===== config.mk =====
export PLATFORM = ihp-sg13g2
export DESIGN_NAME = stopwatch_datapath
export DESIGN_NICKNAME = d
export VERILOG_FILES = /design/src/rtl/stopwatch_datapath_pkg.sv /design/src/rtl/stopwatch_datapath_time_field_counter.sv /design/src/rtl/stopwatch_datapath.sv
export SDC_FILE = /design/constraint.sdc
export NUM_CORES = 1
export LEC_CHECK = 0
export BUFFER_PORTS_ARGS = -buffer_cell sg13g2_buf_2
export CELL_PAD_IN_SITES_DETAIL_PLACEMENT = 0
export CELL_PAD_IN_SITES_GLOBAL_PLACEMENT = 1
export CORE_ASPECT_RATIO = 1.25
export CORE_MARGIN = 22
export CORE_UTILIZATION = 30
export DETAILED_ROUTE_END_ITERATION = 10
export GPL_ROUTABILITY_DRIVEN = 0
export PLACE_DENSITY_LB_ADDON = 0.1
export SLEW_MARGIN = 20
export SYNTH_ARGS = -nofsm -noshare
export SYNTH_HDL_FRONTEND = slang
export SYNTH_HIERARCHICAL = 1
export SYNTH_SLANG_ARGS = --single-unit

===== constraint.sdc =====
create_clock -name clk -period 2.8 [get_ports clk]
set_clock_uncertainty 0.1 [all_clocks]
set_input_delay 0.28 -clock clk [delete_from_list [all_inputs] [get_ports clk]]
set_output_delay 0.28 -clock clk [all_outputs]
set_load 0.01 [all_outputs]

===== src/rtl/stopwatch_datapath_pkg.sv =====
// ==========================================================================
// stopwatch_datapath_pkg : FSM encodings and packed time-word layout. Rev 1.0
// ==========================================================================
`default_nettype none

package stopwatch_datapath_pkg;

   localparam logic [1:0] ST_STOP  = 2'd0;
   localparam logic [1:0] ST_RUN   = 2'd1;
   localparam logic [1:0] ST_CLEAR = 2'd2;

   localparam int HOUR_W = 5;
   localparam int MIN_W  = 6;
   localparam int SEC_W  = 6;
   localparam int MSEC_W = 7;
   localparam int TIME_W = HOUR_W + MIN_W + SEC_W + MSEC_W;

   localparam int HOUR_MAX = 23;
   localparam int MIN_MAX  = 59;
   localparam int SEC_MAX  = 59;
   localparam int MSEC_MAX = 99;

   // Field positions inside the packed word; the FND controller splits on these.
   localparam int MSEC_LSB = 0;
   localparam int SEC_LSB  = MSEC_LSB + MSEC_W;
   localparam int MIN_LSB  = SEC_LSB + SEC_W;
   localparam int HOUR_LSB = MIN_LSB + MIN_W;

endpackage

`default_nettype wire


===== src/rtl/stopwatch_datapath_time_field_counter.sv =====
// ==========================================================================
// time_field_counter : wrapping 0..MAX_VAL counter with carry-out. Rev 1.0
// ==========================================================================
`default_nettype none

module time_field_counter #(
   parameter int WIDTH   = 7,
   parameter int MAX_VAL = 99
) (
   input  logic             clk,
   input  logic             reset,
   input  logic             clear,
   input  logic             inc,
   output logic [WIDTH-1:0] value,
   output logic             carry_out
);

   localparam logic [WIDTH-1:0] LAST = WIDTH'(MAX_VAL);

   logic at_max;

   assign at_max    = (value == LAST);
   assign carry_out = inc && at_max;

   always_ff @(posedge clk or negedge reset) begin
      if (!reset) begin
         value <= '0;
      end else if (clear) begin
         value <= '0;
      end else if (inc) begin
         value <= at_max ? '0 : value + 1'b1;
      end
   end

endmodule

`default_nettype wire


===== src/rtl/stopwatch_datapath.sv =====
// ==========================================================================
// stopwatch_datapath : run/stop/clear FSM, centisecond prescaler, hh:mm:ss.cc. Rev 1.0
// ==========================================================================
`default_nettype none

module stopwatch_datapath
   import stopwatch_datapath_pkg::*;
#(
   parameter int CLK_FREQ = 100_000_000,
   parameter int TICK_HZ  = 100
) (
   input  logic              clk,
   input  logic              reset,
   input  logic              i_run_stop,
   input  logic              i_clear,
   output logic [TIME_W-1:0] o_time_data,
   output logic              o_running,
   output logic              o_tick
);

   localparam int DIV   = CLK_FREQ / TICK_HZ;
   localparam int PRE_W = $clog2(DIV);
   localparam logic [PRE_W-1:0] PRE_LAST = PRE_W'(DIV - 1);

   logic [1:0]       state;
   logic [1:0]       next_state;
   logic             run_adv;
   logic             clear_all;
   logic [PRE_W-1:0] presc;
   logic             tick;

   logic [MSEC_W-1:0] msec;
   logic [SEC_W-1:0]  sec;
   logic [MIN_W-1:0]  min;
   logic [HOUR_W-1:0] hour;
   logic              msec_carry;
   logic              sec_carry;
   logic              min_carry;
   logic              unused_hour_carry;

   always_ff @(posedge clk or negedge reset) begin
      if (!reset) begin
         state <= ST_STOP;
      end else begin
         state <= next_state;
      end
   end

   always_comb begin
      next_state = state;
      case (state)
         ST_STOP: begin
            if (i_clear) begin
               next_state = ST_CLEAR;
            end else if (i_run_stop) begin
               next_state = ST_RUN;
            end
         end
         ST_RUN: begin
            if (i_run_stop) begin
               next_state = ST_STOP;
            end
         end
         ST_CLEAR: next_state = ST_STOP;
         default:  next_state = ST_STOP;
      endcase
   end

   // The prescaler only moves while RUN persists, so a stop request on the
   // terminal-count cycle suppresses both the wrap and the tick.
   always_comb begin
      run_adv   = (state == ST_RUN) && (next_state == ST_RUN);
      clear_all = (state == ST_CLEAR);
      o_running = (state == ST_RUN);
   end

   always_ff @(posedge clk or negedge reset) begin
      if (!reset) begin
         presc <= '0;
         tick  <= 1'b0;
      end else begin
         tick <= 1'b0;
         if (clear_all) begin
            presc <= '0;
         end else if (run_adv) begin
            if (presc == PRE_LAST) begin
               presc <= '0;
               tick  <= 1'b1;
            end else begin
               presc <= presc + 1'b1;
            end
         end
      end
   end

   assign o_tick = tick;

   time_field_counter #(.WIDTH(MSEC_W), .MAX_VAL(MSEC_MAX)) u_msec (
      .clk(clk), .reset(reset), .clear(clear_all), .inc(tick),
      .value(msec), .carry_out(msec_carry)
   );

   time_field_counter #(.WIDTH(SEC_W), .MAX_VAL(SEC_MAX)) u_sec (
      .clk(clk), .reset(reset), .clear(clear_all), .inc(msec_carry),
      .value(sec), .carry_out(sec_carry)
   );

   time_field_counter #(.WIDTH(MIN_W), .MAX_VAL(MIN_MAX)) u_min (
      .clk(clk), .reset(reset), .clear(clear_all), .inc(sec_carry),
      .value(min), .carry_out(min_carry)
   );

   time_field_counter #(.WIDTH(HOUR_W), .MAX_VAL(HOUR_MAX)) u_hour (
      .clk(clk), .reset(reset), .clear(clear_all), .inc(min_carry),
      .value(hour), .carry_out(unused_hour_carry)
   );

   assign o_time_data[HOUR_LSB +: HOUR_W] = hour;
   assign o_time_data[MIN_LSB  +: MIN_W]  = min;
   assign o_time_data[SEC_LSB  +: SEC_W]  = sec;
   assign o_time_data[MSEC_LSB +: MSEC_W] = msec;

endmodule

`default_nettype wire


Word-level counts from Yosys, hierarchy flattened
Index checks and enable logic that the tools add are counted.
W data, S select, Z words.
- logic and storage cells: 52
- input bits: 4
- register bits: 47
- output and inout bits: 26
- muxes and demuxes: 22
- reductions and logical operators: 10
- add/sub/neg operators: 5
- equality and inequality tests: 8
- operators by type and width (operator ; count):
    $mux W20 ; 3
    $mux W6 ; 6
    $mux W7 ; 3
    $add A20 B1 Y20 const B ; 1
    $eq A20 B20 Y1 const B ; 1
    $mux W5 ; 3
    $add A6 B1 Y6 const B ; 2
    $eq A6 B6 Y1 const B ; 2
    $reduce_bool A2 Y1 ; 5
    $add A7 B1 Y7 const B ; 1
    $eq A7 B7 Y1 const B ; 1
    $mux W2 ; 3
    $add A5 B1 Y5 const B ; 1
    $eq A5 B5 Y1 const B ; 1
    $eq A2 B1 Y1 const B ; 2
    $logic_and A1 B1 Y1 ; 4
    $pmux W2 S2 ; 1
    $mux W1 ; 3
    $eq A2 B2 Y1 const B ; 1
    $logic_not A2 Y1 ; 1

Longest topological paths before layout
Gate-level depths: netlist of run 1.
- word-level depth: 7
- depth in mapped cells: 12

By module
The synthesis of run 1 kept the hierarchy.
- modules (own cells, without submodules) (module ; sequential area each (um^2) ; cells an instance ; area each (um^2) ; instances):
    stopwatch_datapath ; 1126.7 ; 150 ; 2317.0 ; 1
    time_field_counter (u_min ...) ; 293.9 ; 32 ; 560.6 ; 2
    time_field_counter (u_msec) ; 342.9 ; 36 ; 636.9 ; 1
    time_field_counter (u_hour) ; 244.9 ; 22 ; 415.5 ; 1

Least setup slack after synthesis of run 1
OpenSTA, ideal clock, no wires.
- path kind: reg2reg
- start: reg u_msec.value[0]
- end: reg u_hour.value[3]
- data arrival time: 1.856 ns
- stages on the path, launching flop included: 13
- library setup time: 0.133 ns
- setup slack: 0.711 ns
- clock period less this slack: 2.089 ns
- cell sequence: dfrbpq_1 -> nand3_1 -> nor4_2 -> and2_1 -> nand3_1 -> nor2_1 -> and2_1 -> nand3_1 -> nor2_1 -> and2_1 -> nand4_1 -> or3_1 -> a21oi_2
- cells in the longest elaborated chain, start to end: 5
- ends and longest elaborated chain (element ; RTL line ; RTL):
    from (decl) ; stopwatch_datapath_time_field_counter.sv:14 ; output logic [WIDTH-1:0] value,
    from (signal assigned) ; stopwatch_datapath_time_field_counter.sv:31 ; value <= at_max ? '0 : value + 1'b1;
    $eq A7 B7 Y1 ; stopwatch_datapath_time_field_counter.sv:22 ; assign at_max = (value == LAST);
    $logic_and A1 B1 Y1 ; stopwatch_datapath_time_field_counter.sv:23 ; assign carry_out = inc && at_max;
    net msec_carry ; stopwatch_datapath.sv:36 ; logic msec_carry;
    $logic_and A1 B1 Y1 ; stopwatch_datapath_time_field_counter.sv:23 ;
    net sec_carry ; stopwatch_datapath.sv:37 ; logic sec_carry;
    $logic_and A1 B1 Y1 ; stopwatch_datapath_time_field_counter.sv:23 ;
    net min_carry ; stopwatch_datapath.sv:38 ; logic min_carry;
    $reduce_bool A2 Y1 (no line) ; n/a ;
    to (signal assigned) ; stopwatch_datapath_time_field_counter.sv:31 ;
    to (decl) ; stopwatch_datapath_time_field_counter.sv:14 ;
The timed path passes the listed nets, and every way through them passes these cells.
A chain may end at the register's enable or synchronous reset.

Worst setup path in the final report of run 1
Same ends and word-level chain as after synthesis.

==> results.ini, run 1 <==
[setup_path]
path_buf_inv = 0
cp_data_required_time_ns = 2.81
path_class = flip-flop to flip-flop
max_stage_delay_ns = 0.24
end_kind = flip-flop
cp.arrival_ns = 2.35
critPathTopFamily = simple AND/OR/NAND/NOR gates
crit_path_top_delay_cell = dfrbpq_1
path_cells = nand3_1 -> nor4_2 -> and2_1 -> nand3_1 -> nor2_1 -> and2_1 -> nand3_1 -> nor2_1 -> and2_1 -> nand4_1 -> or3_1 -> a21oi_2
critPathLaunchType = flip-flop
cp_max_fo = 5

[global_route]
overflow = 0
metal3_usage = 0.06528
use_metal4 = 0.0009794
grt_usage = 0.04274
grt_pass1_wl_mm = 13.40
grt_max_degree = 9
antenna_found_initial = 0
grt_pass1_vias = 2069
top_usage_layer = Metal2
grt_use_metal2 = 0.1099

[routing]
wl_mm = 8.475
wl_metal4_um = 101
postRouteAntennaNets = 0
wl_per_cell_um = 26.40
dr.pass1.iters = 4
wl_metal2_mm = 4.667
first_iter_violations = 105
vias = 2098
routed-wl-metal3_mm = 3.706
drc_errors = 0
vias_per_cell = 6.536

[floorplanning]
die_y_um = 180.7
die_w_um = 153.3
start_util = 0.3109
io_pins = 30
core_um2 = 14420
row_count = 35
dieArea_um2 = 27700
taps = 0

[clock_network]
cts_made_buffers = 9
clkSlewWorstSetupHoldPaths_ns = 0.05
cts_hold_buf = 0
post_cts_resize_count = 0
cts.sinks = 47
ctsHtreeMaxLevel = 3
post-cts-setup-buffer-count = 0
clk_latency_ns = 0.23
cts_root_buf = buf_4
clockBufferDepth = 2
cts_tree = done

[layout]
diodes = 0
area_delta_synth_final_pct = 10.61
final_nets = 326
drive_above_1_share = 0.1433
design_area_um2 = 4957

[timing]
rsz0062_at_grt = false
drv_fanout = 0
worst_pin_slew_ns = 0.4545
tns_ns = 0
fin_crit_ns = 2.342
period_share = 0.8366
finalSetupViolCount = 0
slew_headroom = 0.8187
slew_violations = 0
hold_viol_final = 0
fmax_mhz = 426.9

[worst_hold_path]
min_path_type = primary input to flip-flop

[run]
maxCapViolations = 0

[yosys]
ys_warn_count = 7
avgSynthCellArea_um2 = 16.54
syn_area_um2 = 4482
netlist_instances = 271
syn-num-nets = 275

[placed_design]
place_hpwl_mm = 6.207
placed_area_um2 = 4821
port_buffers = 29

[power_and_ir_drop]
peakVddDrop_v = 0.003121
total_leakage_power_uw = 0.6062
cellPowerDensity_nw_per_um2 = 254.7

[status]
outcome = complete, no violations

## path summary, 6_finish.rpt
path	from	endpoint	slack [ns]	depth (start not counted)
worst min-delay path	i_clear	state[1]	0.11	3
min in group asynchronous	reset	presc[16]	0.14	1
worst min register to register	state[1]	state[0]	0.19	1
worst max-delay path	u_msec/value[0]	u_hour/value[3]	0.46	12
max in group asynchronous	reset	u_msec/value[4]	1.91	3
worst max register to register	u_msec/value[0]	u_hour/value[3]	0.46	12
## metal layers
metal	up-vias	share of wire
Metal5	-	0
Metal1	1099	-
Metal2	976	0.55
Metal4	0	0.012
Metal3	23	0.44
## worst reg2reg max path, stage delays in order (launching register included)
cell and delay [ns]:
dfrbpq_1 0.24, nand3_1 0.15, nor4_2 0.13, and2_1 0.17, nand3_1 0.17, nor2_1 0.14
and2_1 0.15, nand3_1 0.17, nor2_1 0.18, and2_1 0.17, nand4_1 0.21, or3_1 0.19
a21oi_2 0.06
## area by class of cell
class	instances	area, um^2
timing repair buffer	45	379.2
multi-input combinational	208	2079
inverter	11	59.88
fill	944	9458
clock buffer	9	130.6
clock inverter	1	5.443
sequential	47	2302
## report_power, final
part / switching, uW / internal (uW) / total, uW
clock network: 152 / 119 / 272
logic: 43.2 / 17.4 / 60.6
registers: 10.0 / 920 / 930
total: 205 / 1060 / 1260
## per-stage QoR
stage | worst slack, ns | util | std cells | hold slack [ns] | power (uW)
2_1_floorplan | 0.7414 | - | 271 | 0.1496 | 971.9
3_3_place_gp | 0.5388 | 0.3344 | 311 | 0.1861 | 1005
3_5_place_dp | 0.5053 | 0.3344 | 311 | 0.1848 | 1004
4_1_cts | 0.4745 | 0.3439 | 321 | 0.1043 | 1274
5_1_grt | 0.2503 | 0.3439 | 321 | 0.1087 | 1307
6_report | 0.4575 | 0.3439 | 321 | 0.1123 | 1262
## flip-flops by register name (all words and copies together), names as in the netlist
register,cells
o_tick,1
presc,20
state,2
u_hour/value,5
u_min/value,6
u_msec/value,7
u_sec/value,6
## cell usage in the layout, fill, tap and decap left out, drive strengths merged, types with 12 or more instances in the layout
cell and n:
nor2 37, o21ai 15, dfrbpq 47, nand4 16
nand2 28, inv 12, nand3 22, buf 54
a21oi 14
(Power assumes the default switching activity.)
==> run 2: changes to the inputs <==
==> constraint.sdc (replaced) <==
create_clock -name clk -period 2.35 [get_ports clk]
set_clock_uncertainty 0.1 [all_clocks]
set_input_delay 0.235 -clock clk [delete_from_list [all_inputs] [get_ports clk]]
set_output_delay 0.235 -clock clk [all_outputs]
set_load 0.01 [all_outputs]
==> run 2 against run 1 <==
  * Non-clock buffer count grew 2
  * Clock-buffer cell count is the same
  * Sequential share of layout area shrank 0.24 points
  * Setup slack lost 0.25 ns
  * Largest power group unchanged
  * Critical endpoint unchanged
==> results.ini, run 2 (synthesis gave the netlist of run 1 again) <==
[setup_path]
path_buf_inv = 0  ; unchanged
max_stage_delay_ns = 0.23  ; about the same
critPathLaunchType = flip-flop
worstRegToRegCells = 12  ; unchanged
path_class = flip-flop to flip-flop
cp_max_fo = 5  ; unchanged
cp.arrival_ns = 2.15  ; -0.20 ns
cpMostUsedCell = nand3_1
startpoint = o_tick
worstReg2RegEnd = u_hour/value[3]
crit_path_top_delay_cell = dfrbpq_1
crit_cells = 12  ; unchanged
cp-endpoint = u_hour/value[3]
critPathTopFamily = simple AND/OR/NAND/NOR gates
path_cells = nand3_1 -> nor4_2 -> and2_2 -> nand3_1 -> nor2_2 -> and2_1 -> nand3_1 -> nor2_2 -> and2_1 -> nand4_1 -> or3_1 -> a21oi_2
r2r_start = o_tick
r2r_slack_ns = 0.20  ; -0.25 ns
end_kind = flip-flop
cp_data_required_time_ns = 2.36  ; -0.45 ns

[layout]
final_cell_mix = 47 x dfrbpq_1, 35 x nor2_1, 30 x buf_2
design_area_um2 = 4982  ; +0.51%
drive_above_1_share = 0.1548  ; +0.01150
area_delta_synth_final_pct = 11.17
top_register = presc
final_nets = 328  ; +0.61%
largest_register_ffs = 20  ; unchanged
diodes = 0  ; unchanged
fill_cells = 962  ; +1.9%
top_regs = presc x20, u_msec/value x7
mostFrequentLayoutCell = dfrbpq_1

[timing]
rsz0062_at_grt = false
slew_headroom = 0.8104  ; -0.008345
hold_viol_final = 0  ; unchanged
period_share = 0.9131  ; +0.07653
slew_violations = 0  ; unchanged
worst_pin_slew_ns = 0.4754  ; +0.02092 ns
fmax_mhz = 466.0  ; +9.2%
finalSetupViolCount = 0  ; unchanged
drv_fanout = 0  ; unchanged
tns_ns = 0  ; unchanged
fin_crit_ns = 2.146  ; -0.1966 ns

[power_and_ir_drop]
power_uw = 1504  ; +19%
cellPowerDensity_nw_per_um2 = 301.8  ; +19%
total_leakage_power_uw = 0.6007  ; -0.90%
peakVddDrop_v = 0.002339  ; -25%

[routing]
wl_mm = 8.566  ; +1.1%
vias_per_cell = 6.427  ; -1.7%
drc_errors = 0  ; unchanged
vias = 2076  ; -1.0%
first_iter_violations = 87  ; -17%
dr.pass1.iters = 4  ; unchanged
wl_per_cell_um = 26.52  ; +0.45%
postRouteAntennaNets = 0  ; unchanged

[floorplanning]
start_util = 0.3109  ; unchanged
taps = 0  ; unchanged
die_y_um = 180.7  ; unchanged
io_pins = 30  ; unchanged
dieArea_um2 = 27700  ; unchanged
die_w_um = 153.3  ; unchanged
core_um2 = 14420  ; unchanged
row_count = 35  ; unchanged

[clock_network]
cts_made_buffers = 9  ; unchanged
cts_tree = done
clockBufferDepth = 2  ; unchanged
clkSlewWorstSetupHoldPaths_ns = 0.04  ; about the same
cts.sinks = 47  ; unchanged
ctsHtreeMaxLevel = 3  ; unchanged
cts_hold_buf = 0  ; unchanged
clk_latency_ns = 0.23  ; about the same
cts_root_buf = buf_4

[run]
maxCapViolations = 0  ; unchanged

[global_route]
grt_pass1_wl_mm = 13.41  ; about the same
grt_usage = 0.04321  ; +0.0004638
grt_max_degree = 9  ; unchanged
grt_pass1_vias = 2067  ; -0.097%
overflow = 0  ; unchanged
antenna_found_initial = 0  ; unchanged

[placed_design]
placed_area_um2 = 4830  ; +0.19%
port_buffers = 29  ; unchanged
place_hpwl_mm = 6.344  ; +2.2%

[worst_hold_path]
min_path_type = primary input to flip-flop

[status]
outcome = complete, no violations

[run 2: cell count changes in the layout (fill, tap and decap cells not counted), sizes merged]
cell  delta
buf      +2
[run 2: power breakdown]
part           internal, uW  switching (uW)  total [uW]
clock                   142             180         323
sequential             1100            11.9        1110
combinational          21.0            51.8        72.8
total                  1260             244        1500
[run 2: area by class of cell]
class	instances	area (um^2)	share of cell area
clock inverter	1	5.443	0.001092
timing repair buffer	47	395.5	0.07939
clock buffer	9	130.6	0.02622
multi-input combinational	208	2088	0.4192
sequential	47	2302	0.4621
inverter	11	59.88	0.01202
[run 2: how the worst min path moves through the flow]
stage                   from        to  slack (ns)  depth (start not counted)
global placement    state[1]  state[0]        0.19                          1
CTS                  i_clear  state[1]        0.05                          3
detailed placement  state[1]  state[0]        0.18                          1
finish               i_clear  state[1]        0.07                          3
floorplan           state[1]  state[0]        0.15                          1
global route         i_clear  state[1]        0.05                          3
[run 2: what timing repair did]
item                       4_1_cts  5_1_grt
setup endpoints to repair        0        2
resized for setup                0        3
setup buffers                    0        1
[run 2: stage by stage]
step,cells,setup slack [ns],hold slack [ns],util
after CTS,322,0.09222,0.04943,0.3445
final,323,0.2041,0.06526,0.3456
after floorplan,271,0.2914,0.1496,-
after global placement,312,0.1526,0.1851,0.3351
after global routing,323,0.01097,0.05475,0.3456
after detailed placement,312,0.1246,0.1831,0.3351
[run 2: layer usage]
layer,vias to the layer above,share of wire,routed length [um],global-route usage
Metal3,11,0.43,3715,0.06742
Metal5,-,0,0,0
Metal2,966,0.56,4822,0.1102
Metal4,0,0.0033,28,0
Metal1,1099,-,-,-
[run 2: tightest hold or removal path: cells and delay by family]
kind | cells | cell delay, ns
buf+inv | 2 | 0.10
simple gates | 1 | 0.03
==> run 3: changes to the inputs <==
--- a/config.mk
+++ b/config.mk
@@ -9,7 +9,7 @@
 export CELL_PAD_IN_SITES_DETAIL_PLACEMENT = 0
 export CELL_PAD_IN_SITES_GLOBAL_PLACEMENT = 1
 export CORE_ASPECT_RATIO = 1.25
-export CORE_MARGIN = 22
+export CORE_MARGIN = 20
 export CORE_UTILIZATION = 30
 export DETAILED_ROUTE_END_ITERATION = 10
 export GPL_ROUTABILITY_DRIVEN = 0
==> constraint.sdc (replaced) <==
create_clock -name clk -period 2.7 [get_ports clk]
set_clock_uncertainty 0.1 [all_clocks]
set_input_delay 0.27 -clock clk [delete_from_list [all_inputs] [get_ports clk]]
set_output_delay 0.27 -clock clk [all_outputs]
set_load 0.01 [all_outputs]
==> run 3 against run 2 <==
  * Clock power shrank 13%
  * Sequential cell count is the same
  * Power shrank 13%
==> results.ini, run 3 (synthesis gave the netlist of run 1 again) <==
[layout]
diodes = 0  ; unchanged
largest_register_ffs = 20  ; unchanged
final_cell_mix = 47 x dfrbpq_1, 37 x nor2_1, 29 x buf_2
mostFrequentLayoutCell = dfrbpq_1
top_regs = presc x20, u_msec/value x7
drive_above_1_share = 0.1438  ; -0.01105
area_delta_synth_final_pct = 10.45
fill_cells = 955  ; -0.73%
top_register = presc
final_nets = 325  ; -0.91%

[clock_network]
clkSlewWorstSetupHoldPaths_ns = 0.05  ; about the same
post-cts-setup-buffer-count = 0  ; unchanged
post_cts_resize_count = 0  ; unchanged
cts_hold_buf = 0  ; unchanged
clk_latency_ns = 0.23  ; about the same
cts.sinks = 47  ; unchanged
clockBufferDepth = 2  ; unchanged
ctsHtreeMaxLevel = 3  ; unchanged
cts_root_buf = buf_4
cts_made_buffers = 9  ; unchanged
cts_tree = done

[setup_path]
startpoint = u_msec/value[0]
worstRegToRegCells = 12  ; unchanged
cp.arrival_ns = 2.34  ; +0.19 ns
worstReg2RegEnd = u_hour/value[3]
r2r_slack_ns = 0.37  ; +0.16 ns
path_cells = nand3_1 -> nor4_2 -> and2_1 -> nand3_1 -> nor2_1 -> and2_1 -> nand3_1 -> nor2_1 -> and2_1 -> nand4_1 -> or3_1 -> a21oi_2
critPathLaunchType = flip-flop
cp_max_fo = 5  ; unchanged
crit_path_top_delay_cell = dfrbpq_1
path_class = flip-flop to flip-flop
cp_data_required_time_ns = 2.71  ; +0.35 ns
end_kind = flip-flop
r2r_start = u_msec/value[0]
cp-endpoint = u_hour/value[3]
max_stage_delay_ns = 0.24  ; about the same

[placed_design]
port_buffers = 29  ; unchanged
place_ws_ns = 0.4036  ; +0.2790 ns
place_hpwl_mm = 6.297  ; -0.74%

[timing]
drv_fanout = 0  ; unchanged
hold_viol_final = 0  ; unchanged
slew_violations = 0  ; unchanged
slew_headroom = 0.8129  ; +0.002504
period_share = 0.8646  ; -0.04856
finalSetupViolCount = 0  ; unchanged
worst_pin_slew_ns = 0.4691  ; -0.006280 ns
fmax_mhz = 428.4  ; -8.1%
final.setup.worst_slack_ns = 0.3657  ; +0.1615 ns
fin_crit_ns = 2.334  ; +0.1885 ns
rsz0062_at_grt = false
tns_ns = 0  ; unchanged

[routing]
wl_mm = 8.519  ; -0.55%
dr.pass1.iters = 4  ; unchanged
vias = 2066  ; -0.48%
drc_errors = 0  ; unchanged
first_iter_violations = 120  ; +38%
postRouteAntennaNets = 0  ; unchanged
vias_per_cell = 6.456  ; +0.45%
wl_per_cell_um = 26.62  ; +0.38%

[status]
outcome = complete, no violations

[floorplanning]
taps = 0  ; unchanged
start_util = 0.3109  ; unchanged
die_w_um = 149.3  ; -2.6%
core_um2 = 14420  ; unchanged
row_count = 35  ; unchanged
dieArea_um2 = 26380  ; -4.8%
io_pins = 30  ; unchanged
die_y_um = 176.7  ; -2.2%

[global_route]
grt_pass1_vias = 2099  ; +1.5%
grt_pass1_wl_mm = 13.48  ; +0.54%
antenna_found_initial = 0  ; unchanged
grt_usage = 0.04668  ; +0.003467
overflow = 0  ; unchanged
grt_max_degree = 9  ; unchanged

[worst_hold_path]
holdPathStages = 3  ; unchanged
min_path_type = primary input to flip-flop

[power_and_ir_drop]
peakVddDrop_v = 0.002374  ; +1.5%
total_leakage_power_uw = 0.6037  ; +0.49%
cellPowerDensity_nw_per_um2 = 264.1  ; -12%

[run]
maxCapViolations = 0  ; unchanged

==> run 3: changes by cell type in the layout (fill, tap and decap cells not counted), sizes merged <==
cell / delta
buf: -3
==> run 3: metal layers <==
layer / up-vias / part of all wire / GRT usage / wire length (um)
Metal4: 0 / 0.030 / 0 / 255
Metal5: - / 0 / 0 / 0
Metal3: 37 / 0.44 / 0.06993 / 3787
Metal2: 934 / 0.53 / 0.1227 / 4475
Metal1: 1095 / - / - / -
==> run 3: critical path: cells and delay by family, from the launching register on <==
family | cells | cell delay [ns]
AOI/OAI and AO/OA | 1 | 0.06
and+or+nand+nor | 11 | 1.83
DFF | 1 | 0.24
==> run 3: worst min-delay path by stage <==
stage | from | endpoint
after global placement | state[1] | state[0]
final | i_clear | state[1]
after CTS | i_clear | state[1]
after detailed placement | state[1] | state[0]
after global routing | i_clear | state[1]
after floorplan | state[1] | state[0]
==> run 3: where the power goes <==
part	switching [uW]	total, uW	internal, uW
clock	156	280	124
sequential	11.1	965	954
combinational	44.6	62.2	17.5
==> run 3: layout make-up <==
cell class | instances | area, um^2 | area share
inverters | 11 | 59.88 | 0.01210
clock buffers | 9 | 130.6 | 0.02639
repair buffers | 44 | 372.0 | 0.07515
clock inverters | 1 | 5.443 | 0.001100
flip-flops and latches | 47 | 2302 | 0.4652
multi-input cells | 208 | 2079 | 0.4201
==> run 3: metrics by stage <==
stage / utilization / hold slack [ns] / std cells / total power [uW] / cell area [um^2]
after global routing: 0.3434 / 0.07626 / 320 / 1358 / 4950
after global placement: 0.3339 / 0.1874 / 310 / 1042 / 4814
after CTS: 0.3434 / 0.08676 / 320 / 1324 / 4950
after detailed placement: 0.3339 / 0.1862 / 310 / 1043 / 4814
final: 0.3434 / 0.1038 / 320 / 1307 / 4950
after floorplan: - / 0.1496 / 271 / 1008 / 4482
